==> src/rtl/pipeexe_mc_if.sv <==
// ID/EX -> EX -> MEM handshake bundle for the multi-cycle execute stage.
// master drives the instruction and MEM-ready; slave is the execute stage.
interface pipeexe_mc_if #(
  parameter int unsigned XLEN = 32,
  parameter int unsigned RW   = 5
);
  logic            ein_valid;
  logic [3:0]      ealuc;
  logic [1:0]      emdop;
  logic            ealuimm;
  logic            eshift;
  logic            ejal;
  logic [XLEN-1:0] ea;
  logic [XLEN-1:0] eb;
  logic [XLEN-1:0] eimm;
  logic [XLEN-1:0] epc4;
  logic [RW-1:0]   ern0;
  logic            mready;
  logic            estall;
  logic            mvalid;
  logic [RW-1:0]   mrn;
  logic [XLEN-1:0] malu;

  modport master (
    output ein_valid, ealuc, emdop, ealuimm, eshift, ejal,
           ea, eb, eimm, epc4, ern0, mready,
    input  estall, mvalid, mrn, malu
  );

  modport slave (
    input  ein_valid, ealuc, emdop, ealuimm, eshift, ejal,
           ea, eb, eimm, epc4, ern0, mready,
    output estall, mvalid, mrn, malu
  );
endinterface

==> src/rtl/pipeexe_mc.sv <==
// Execute stage: single-cycle ALU/shift/jal plus iterative unsigned mul/divu/remu,
// with a registered EX/MEM output under a valid/ready handshake.
module pipeexe_mc #(
  parameter int unsigned XLEN = 32,
  parameter int unsigned RW   = 5,
  parameter int unsigned CW   = 6
) (
  input logic         clock,
  input logic         reset,
  pipeexe_mc_if.slave bus
);

  localparam logic [1:0] S_IDLE = 2'd0;
  localparam logic [1:0] S_BUSY = 2'd1;
  localparam logic [1:0] S_HOLD = 2'd2;

  logic [1:0]      state;
  logic [CW-1:0]   cnt;
  logic [XLEN-1:0] acc;
  logic [XLEN-1:0] sa;
  logic [XLEN-1:0] sb;
  logic [1:0]      mop;
  logic [RW-1:0]   mrd;

  logic            mvalid_r;
  logic [RW-1:0]   mrn_r;
  logic [XLEN-1:0] malu_r;

  logic            estall;
  logic            freeo;
  logic            accept;
  logic            multi_sel;
  logic            mc_done;
  logic            load;
  logic [XLEN-1:0] opa;
  logic [XLEN-1:0] opb;
  logic [4:0]      shamt;
  logic [RW-1:0]   dest;
  logic [XLEN-1:0] alu;
  logic [XLEN-1:0] single_res;
  logic [XLEN-1:0] mc_res;
  logic [XLEN-1:0] acc_n;
  logic [XLEN-1:0] sa_n;
  logic [XLEN-1:0] sb_n;
  logic [XLEN:0]   rs;
  logic [XLEN:0]   trial;
  logic [XLEN-1:0] src_acc;
  logic [XLEN-1:0] src_sa;

  assign freeo     = ~mvalid_r | bus.mready;
  assign estall    = (state != S_IDLE) | (mvalid_r & ~bus.mready);
  assign accept    = bus.ein_valid & ~estall;
  assign multi_sel = ~bus.ejal & (bus.emdop != 2'b00);

  assign opa   = bus.eshift ? {{(XLEN-5){1'b0}}, bus.eimm[10:6]} : bus.ea;
  assign opb   = bus.ealuimm ? bus.eimm : bus.eb;
  assign shamt = opa[4:0];
  assign dest  = bus.ern0 | {RW{bus.ejal}};

  always_comb begin
    alu = '0;
    case (bus.ealuc[2:0])
      3'b000: alu = opa + opb;
      3'b100: alu = opa - opb;
      3'b001: alu = opa & opb;
      3'b101: alu = opa | opb;
      3'b010: alu = opa ^ opb;
      3'b110: alu = opb << (XLEN/2);
      3'b011: alu = opb << shamt;
      3'b111: alu = bus.ealuc[3] ? $unsigned($signed(opb) >>> shamt) : (opb >> shamt);
      default: alu = '0;
    endcase
  end

  assign single_res = bus.ejal ? (bus.epc4 + XLEN'(4)) : alu;

  // One iteration: mul adds the shifted multiplicand; div is a restoring step
  // whose remainder lives in acc and whose quotient shifts into sa.
  always_comb begin
    acc_n = acc;
    sa_n  = sa;
    sb_n  = sb;
    rs    = '0;
    trial = '0;
    if (mop == 2'b01) begin
      acc_n = acc + (sa[0] ? sb : '0);
      sa_n  = sa >> 1;
      sb_n  = sb << 1;
    end else begin
      rs    = {acc, sa[XLEN-1]};
      trial = rs - {1'b0, sb};
      acc_n = trial[XLEN] ? rs[XLEN-1:0] : trial[XLEN-1:0];
      sa_n  = {sa[XLEN-2:0], ~trial[XLEN]};
    end
  end

  // The last BUSY step is folded into the write so the result lands
  // without an extra cycle; HOLD reads the already-final registers.
  assign src_acc = (state == S_BUSY) ? acc_n : acc;
  assign src_sa  = (state == S_BUSY) ? sa_n  : sa;
  assign mc_res  = (mop == 2'b10) ? src_sa : src_acc;

  assign mc_done = freeo & (((state == S_BUSY) & (cnt == CW'(1))) | (state == S_HOLD));
  assign load    = (accept & ~multi_sel) | mc_done;

  always_ff @(posedge clock) begin
    if (reset) begin
      state    <= S_IDLE;
      cnt      <= '0;
      acc      <= '0;
      sa       <= '0;
      sb       <= '0;
      mop      <= '0;
      mrd      <= '0;
      mvalid_r <= 1'b0;
      mrn_r    <= '0;
      malu_r   <= '0;
    end else begin
      case (state)
        S_IDLE: begin
          if (accept && multi_sel) begin
            state <= S_BUSY;
            cnt   <= CW'(XLEN);
            acc   <= '0;
            sa    <= opa;
            sb    <= opb;
            mop   <= bus.emdop;
            mrd   <= dest;
          end
        end
        S_BUSY: begin
          acc <= acc_n;
          sa  <= sa_n;
          sb  <= sb_n;
          cnt <= cnt - CW'(1);
          if (cnt == CW'(1)) begin
            state <= freeo ? S_IDLE : S_HOLD;
          end
        end
        S_HOLD: begin
          if (freeo) begin
            state <= S_IDLE;
          end
        end
        default: state <= S_IDLE;
      endcase

      if (load) begin
        mvalid_r <= 1'b1;
        malu_r   <= mc_done ? mc_res : single_res;
        mrn_r    <= mc_done ? mrd : dest;
      end else if (bus.mready) begin
        mvalid_r <= 1'b0;
      end
    end
  end

  assign bus.estall = estall;
  assign bus.mvalid = mvalid_r;
  assign bus.mrn    = mrn_r;
  assign bus.malu   = malu_r;

endmodule

==> src/flat_wrapper.sv <==
// flat-port wrapper written by rule: the top's interface ports become plain ports
module pipeexe_mc_flat 
#(
  parameter int unsigned XLEN = 32,
  parameter int unsigned RW   = 5,
  parameter int unsigned CW   = 6
)
  (clock, reset, bus_ein_valid, bus_ealuc, bus_emdop, bus_ealuimm, bus_eshift, bus_ejal, bus_ea, bus_eb, bus_eimm, bus_epc4, bus_ern0, bus_mready, bus_estall, bus_mvalid, bus_mrn, bus_malu);
  pipeexe_mc_if #(.XLEN(XLEN), .RW(RW)) bus_i ();
  input logic clock;
  input logic reset;
  input wire logic [$bits(bus_i.ein_valid)-1:0] bus_ein_valid;
  input wire logic [$bits(bus_i.ealuc)-1:0] bus_ealuc;
  input wire logic [$bits(bus_i.emdop)-1:0] bus_emdop;
  input wire logic [$bits(bus_i.ealuimm)-1:0] bus_ealuimm;
  input wire logic [$bits(bus_i.eshift)-1:0] bus_eshift;
  input wire logic [$bits(bus_i.ejal)-1:0] bus_ejal;
  input wire logic [$bits(bus_i.ea)-1:0] bus_ea;
  input wire logic [$bits(bus_i.eb)-1:0] bus_eb;
  input wire logic [$bits(bus_i.eimm)-1:0] bus_eimm;
  input wire logic [$bits(bus_i.epc4)-1:0] bus_epc4;
  input wire logic [$bits(bus_i.ern0)-1:0] bus_ern0;
  input wire logic [$bits(bus_i.mready)-1:0] bus_mready;
  output wire logic [$bits(bus_i.estall)-1:0] bus_estall;
  output wire logic [$bits(bus_i.mvalid)-1:0] bus_mvalid;
  output wire logic [$bits(bus_i.mrn)-1:0] bus_mrn;
  output wire logic [$bits(bus_i.malu)-1:0] bus_malu;
  assign bus_i.ein_valid = bus_ein_valid;
  assign bus_i.ealuc = bus_ealuc;
  assign bus_i.emdop = bus_emdop;
  assign bus_i.ealuimm = bus_ealuimm;
  assign bus_i.eshift = bus_eshift;
  assign bus_i.ejal = bus_ejal;
  assign bus_i.ea = bus_ea;
  assign bus_i.eb = bus_eb;
  assign bus_i.eimm = bus_eimm;
  assign bus_i.epc4 = bus_epc4;
  assign bus_i.ern0 = bus_ern0;
  assign bus_i.mready = bus_mready;
  assign bus_estall = bus_i.estall;
  assign bus_mvalid = bus_i.mvalid;
  assign bus_mrn = bus_i.mrn;
  assign bus_malu = bus_i.malu;
  pipeexe_mc #(.XLEN(XLEN), .RW(RW), .CW(CW)) u_core (.clock(clock), .reset(reset), .bus(bus_i));
endmodule
==> config.mk <==
export PLATFORM = ihp-sg13g2
export DESIGN_NAME = pipeexe_mc_flat
export DESIGN_NICKNAME = d
export VERILOG_FILES = /design/src/rtl/pipeexe_mc_if.sv /design/src/rtl/pipeexe_mc.sv /design/src/flat_wrapper.sv
export SDC_FILE = /design/constraint.sdc
export NUM_CORES = 1
export LEC_CHECK = 0
export BUFFER_PORTS_ARGS = -buffer_cell sg13g2_buf_1
export CAP_MARGIN = 20
export CORE_ASPECT_RATIO = 0.5
export CORE_UTILIZATION = 35
export CTS_CLUSTER_SIZE = 6
export DETAILED_ROUTE_END_ITERATION = 6
export PLACE_DENSITY = 0.55
export SYNTH_ARGS = -nofsm -noshare
export SYNTH_HDL_FRONTEND = slang
export SYNTH_SLANG_ARGS = --single-unit
==> constraint.sdc <==
create_clock -name clock -period 7.31 [get_ports clock]
set_input_delay 1.8275 -clock clock [delete_from_list [all_inputs] [get_ports clock]]
set_output_delay 1.8275 -clock clock [all_outputs]
set_load 0.01 [all_outputs]
* Yosys cells after proc, flatten, opt, wreduce, memory -nomap -nowiden
Index checks and enable logic that the tools add are counted.
** Storage, ports and cells
- Logic and storage cells :: 96
- Output and inout port bits :: 39
- Register bits :: 149
- Input port bits :: 146
** Cells by class
- Shifts and indexed selects :: 3
- Add/sub/neg operators :: 6
- Muxes and demuxes :: 30
- Bitwise operators :: 20
- Reduce and logical (&&, ||, !) cells :: 11
- Equality and inequality tests :: 16
** Operator list (count)
- 32-bit 2-to-1 mux :: 16
- 32-bit case mux with 8 select lines :: 1
- 32-bit case mux with 2 select lines :: 3
- 32-bit adder :: 2
- 33-bit by 32-bit subtractor with 33-bit output :: 1
- 32-bit by 3-bit adder with 32-bit output, second input constant :: 1
- 32-bit bitwise AND :: 1
- 32-bit bitwise OR :: 1
- 32-bit by 5-bit << shifter with 32-bit output :: 1
- 32-bit by 5-bit right shift with 32-bit output :: 1
- 32-bit by 5-bit >>> shifter with 32-bit output :: 1
- 32-bit subtractor :: 1
- 32-bit bitwise XOR :: 1
- 3-bit equality test, second input constant :: 4
- 6-bit case mux with 2 select lines :: 1
- 2-bit 2-to-1 mux :: 4
- 2-bit nonzero test :: 4
- 1-bit bitwise AND :: 6
- 3-bit by 2-bit equality test with 1-bit output, second input constant :: 2
- 6-bit by 1-bit equality test with 1-bit output, second input constant :: 1
- 6-bit 2-to-1 mux :: 1
- 2-bit by 1-bit != test with 1-bit output, second input constant :: 3
- 1-bit inverter :: 6
- 2-bit case mux with 3 select lines :: 1
- other kinds (14) :: 22

* Logic depth before layout (Yosys ltp)
- Depth in word-level cells :: 8
- Depth in mapped cells :: 24
- Gate-level depth less buffers :: 15

* Worst setup path before layout
OpenSTA, ideal clock, no wires.
- Path type :: input port to flip-flop
- Start point :: input port bus_ealuimm
- End point :: register u_core.malu_r[30], in the netlist u_core.bus.malu[30]
- Data arrival time :: 4.187 ns
- Library setup time :: 0.127 ns
- Buffers on the path :: 7
- Slack :: 2.996 ns
- Data required time :: 7.183 ns
- Stages :: 22
- Cells stage by stage :: buf_8 -> buf_16 -> buf_16 -> mux2_1 -> buf_4 -> nor3_2 -> and2_1 -> buf_1 -> o21ai_1 -> nor3_1 -> buf_4 -> mux2_1 -> o21ai_1 -> nand4_1 -> o21ai_1 -> a21oi_2 -> a22oi_1 -> buf_4 -> mux2_1 -> nand4_1 -> o21ai_1 -> nand3b_1
** Between the ends
- Longest elaborated chain between the ends :: 6
- Elaborated cells between the ends (all ways) :: 13
- Classes of those cells :: add/sub (2); shift (3); mux (5); bitwise (3)
** RTL lines
- start: declaration :: RTL line flat_wrapper.sv:15 : input wire logic [$bits(bus_i.ealuimm)-1:0] bus_ealuimm;
- 32-bit 2-to-1 mux * :: RTL line pipeexe_mc.sv:56 : assign opb = bus.ealuimm ? bus.eimm : bus.eb;
- branches (longest 2 deep; another with 32-bit subtractor)
- 32-bit case mux with 8 select lines * :: RTL line pipeexe_mc.sv:62 : case (bus.ealuc[2:0])
- 32-bit 2-to-1 mux * :: RTL line pipeexe_mc.sv:75 : assign single_res = bus.ejal ? (bus.epc4 + XLEN'(4)) : alu;
- 32-bit 2-to-1 mux * :: RTL line pipeexe_mc.sv:150 : malu_r <= mc_done ? mc_res : single_res;
- end signal: assignment :: RTL line pipeexe_mc.sv:150
- end: declaration :: RTL line pipeexe_mc.sv:27 : logic [XLEN-1:0] malu_r;
Mark *: on every way between the ends.
A chain may end at the register's enable or synchronous reset.

* Worst setup path in the final report
- Start point :: input port bus_ealuimm
- End point :: register u_core.malu_r[25], in the netlist u_core.bus.malu[25]
The elaborated chain is that of the path after synthesis.

==> key figures <==
Cells and area
  – Layout cell share with drive strength beyond 1: under 10%
  – Area Overhead vs Synth: 4.75%
  – Finished Layout Cells: 4,132
  – Reg area: 7300 um2
  – Final Net Count: 4,269
  – N_diodes: 0
  – Area of the multi-input gates: 31,400 um2
  – # fillers: 8,556

Route
  – Final WL: 149,000 um
  – Residual DRC: 0
  – Drt pass-1 iters: 5
  – Average wire per standard cell: 36.1 um
  – DRT antenna net count: 0
  – Via Count: 29,000
  – DR iter-0 viols: 2,486
  – Routed vias/inst: 7.03

Clock network
  – H-tree depth: 5
  – Worst skew pair latency: 0.29 ns
  – Reg clk slew, reported paths: 0.02 ns
  – Max clock buf depth: 3
  – CTS root buf: buf_16
  – # hold bufs at CTS: 0
  – Cts bufs inserted: 49
  – CTS-repair resized insts: 0
  – CTS tree: done
  – CTS Sinks: between 100 and 150
  – Setup Fix Bufs, Post-CTS: 0

Critical path
  – Critical Path End Type: flip-flop
  – Crit-path cells: buf_1 -> buf_1 -> buf_1 -> buf_1 -> a21o_1 -> and4_1 -> buf_1 -> a21oi_1 -> xnor2_1 -> a221oi_1 -> nor3_1 -> a221oi_1 -> o21ai_1 -> a21oi_2 -> xnor2_1 -> nand2_1 -> a221oi_1 -> a221oi_1 -> nor4_1
  – Delay-heaviest family, CP: compound AO/OA/AOI/OAI gates
  – Crit start category: input pin
  – Most frequent CP cell: buf_1
  – Arr. time, crit path: 5.73 ns
  – Crit path largest cell delay: 0.41 ns
  – CP Buf/Inv Count: 5
  – Worst Path Required: approximately 7.5 ns
  – CP max stage cell: a221oi_1
  – Max FO, Critical Path: 8
  – Setup Crit Path Kind: input pin to flip-flop

Timing
  – Clock Skews: 0.00515 ns
  – Tmin final: approximately 5.6 ns
  – Max Slew Vio Count: 0
  – Max-fanout violation count: 1
  – Final Setup Violations: 0
  – Final WS setup: 1.72 ns
  – Slew HR: 74.0%
  – Fin. Hold Viols: 0
  – Fmax: 179 MHz
  – Setup TNS: 0 ns
  – Crit share post-route: about three quarters
  – Worst-Margin Slew: 0.651 ns
  – RSZ-0062 raised after global routing: false

Placement
  – Port Buffer Count: 184
  – Detailed placement HPWL: 127,000 um
  – Final Wtd Congestion: about 0.63
  – Dpl ws: 1.56 ns
  – Placed instance count: 4,072

Hold path
  – Hold crit path type: flip-flop to flip-flop

Synth
  – Commonest cells in the netlist: a21oi_1, nand2_1, nor2_1, o21ai_1, buf_1
  – Leading area contributor after synthesis: dfrbpq_1
  – Yosys cell types: 43
  – Cells after Synth: 3,890
  – Mapped cell area: 44,500 um2
  – Primary FF master, synth: dfrbpq_1
  – Top cells by area, synth: dfrbpq_1, a21oi_1, o21ai_1
  – Most frequent cell after synthesis: a21oi_1
  – Synth Register Bits: between 100 and 150
  – Syn avg cell area: 11.4 um2
  – Seq/Total Area, Yosys: 16.4%
  – YS warnings: 1
  – Top cell type's share of synthesized area: 16.4%

Run status
  – Failing checks: max-fanout violations
  – Run status: finished with violations

Die
  – Die area: 155,000 um2
  – Die Ht: approximately 290 um
  – N_taps: 0
  – I/O pin total: 185
  – Die width: 539 um
  – Core outline area: roughly 130,000 um2
  – Initial Utilization: 35.4%
  – Row Count: 66

Run
  – Max_cap viols: 0

Global route
  – Initial antenna violation count: 1
  – First-pass GRT wire length: 215,000 um
  – Largest net degree at the start of global routing: 17
  – Grt ovf: 0
  – Total track usage: between 10% and 20%
  – Vias in the first global route: 28,200

Power and ir drop
  – P_leak: 5060 nW
  – Worst VDD drop: between 2 and 2.5 mV
  – Power per cell area: approximately 88 nW/um2
## per-stage QoR
stage / hold slack, ns / cell area (um2) / power, mW / utilization, %
2_1_floorplan: 0.279 / 45600 / 2.35 / -
3_3_place_gp: 0.286 / 44400 / 2.68 / 35.3
3_5_place_dp: 0.295 / 44400 / 2.69 / 35.3
4_1_cts: 0.301 / 46600 / 4.04 / 37.1
5_1_grt: 0.323 / 46600 / 4.25 / 37.1
6_report: 0.298 / 46600 / 4.08 / 37.1
## tightest hold or removal path, stage by stage (launching register included)
cell and delay, ns:
dfrbpq_1 0.17, nand2_1 0.03, a21oi_1 0.05
## cells in the final DEF, fill, tap and decap left out, types with 3 or more instances in the layout
cell type  netlist  routed
inv_1           88      99
a22oi_1         99      99
mux4_1           4       4
and2_1          62      62
or3_2            3       3
nand4_1         42      42
nand3b_1        16      16
or4_1            8       8
or3_1           30      30
buf_16          17      49
a21o_1          77      77
buf_1          379     560
xor2_1          41      41
and4_1          13      13
nand2b_1        81      81
a21oi_1        509     509
tiehi            1     149
o21ai_1        382     382
nor4_2           6       6
dfrbpq_1       149     149
nand3_1        113     113
inv_2            6       6
nor2_1         424     424
nor3_1         100     100
nand2_1        427     427
mux2_1         172     172
a21oi_2          8       8
a221oi_1       131     131
or2_1           42      42
and3_1          27      27
xnor2_1        156     156
nor4_1          31      31
nor2b_1        103     103
## registers in the layout, summed over array words and instances, names as in the netlist
name               count
u_core.sb             32
u_core.bus.malu       32
u_core.cnt             6
u_core.state           2
u_core.bus.mvalid      1
u_core.mrd             5
u_core.mop             2
u_core.acc            32
u_core.sa             32
u_core.bus.mrn         5
## worst paths after layout
kind	from	endpoint	slack (ns)	cells past startpoint
worst max-delay path	bus_ealuimm	u_core.bus.malu[25]	1.72	19
worst min register to register	u_core.mrd[1]	u_core.mrd[1]	0.30	2
worst max register to register	u_core.sb[5]	u_core.bus.malu[3]	3.14	19
worst min-delay path	u_core.mrd[1]	u_core.mrd[1]	0.30	2
## metal layers
metal	share of wire (%)	up-vias	routed length (um)	GRT usage, %
Metal5	1.0	-	1490	0.350
Metal4	6.7	75	9980	0.681
Metal1	-	13900	-	-
Metal3	50	1336	74400	21.9
Metal2	42	13700	63300	25.6
## power breakdown
part	internal [mW]	switching [mW]	total, mW
registers	1.18	0.0534	1.24
clock network	0.975	0.373	1.35
logic	0.530	0.961	1.49
total	2.69	1.39	4.08
## logic make-up (layout without fill, tap and decap cells)
family                    count (synthesis)  after routing  synth area share (%)
AOI/OAI and AO/OA                      1208           1208                  27.4
xor gates and xnor gates                197            197                  6.42
buffers and inverters                   622            716                  13.1
DFF                                     149            149                  16.4
muxes                                   178            178                  7.44
other                                     1            149                0.0163
and+or+nand+nor                        1535           1535                  29.2
## final cells by class
type                       count  area share (%)
timing repair buffer         560            8.71
clock buffer                  49            4.77
tie                          149            2.32
inverter                      96            1.17
multi-input combinational   3118            67.3
clock inverter                11           0.128
sequential                   149            15.6
Power figures use the tool's default switching activity.
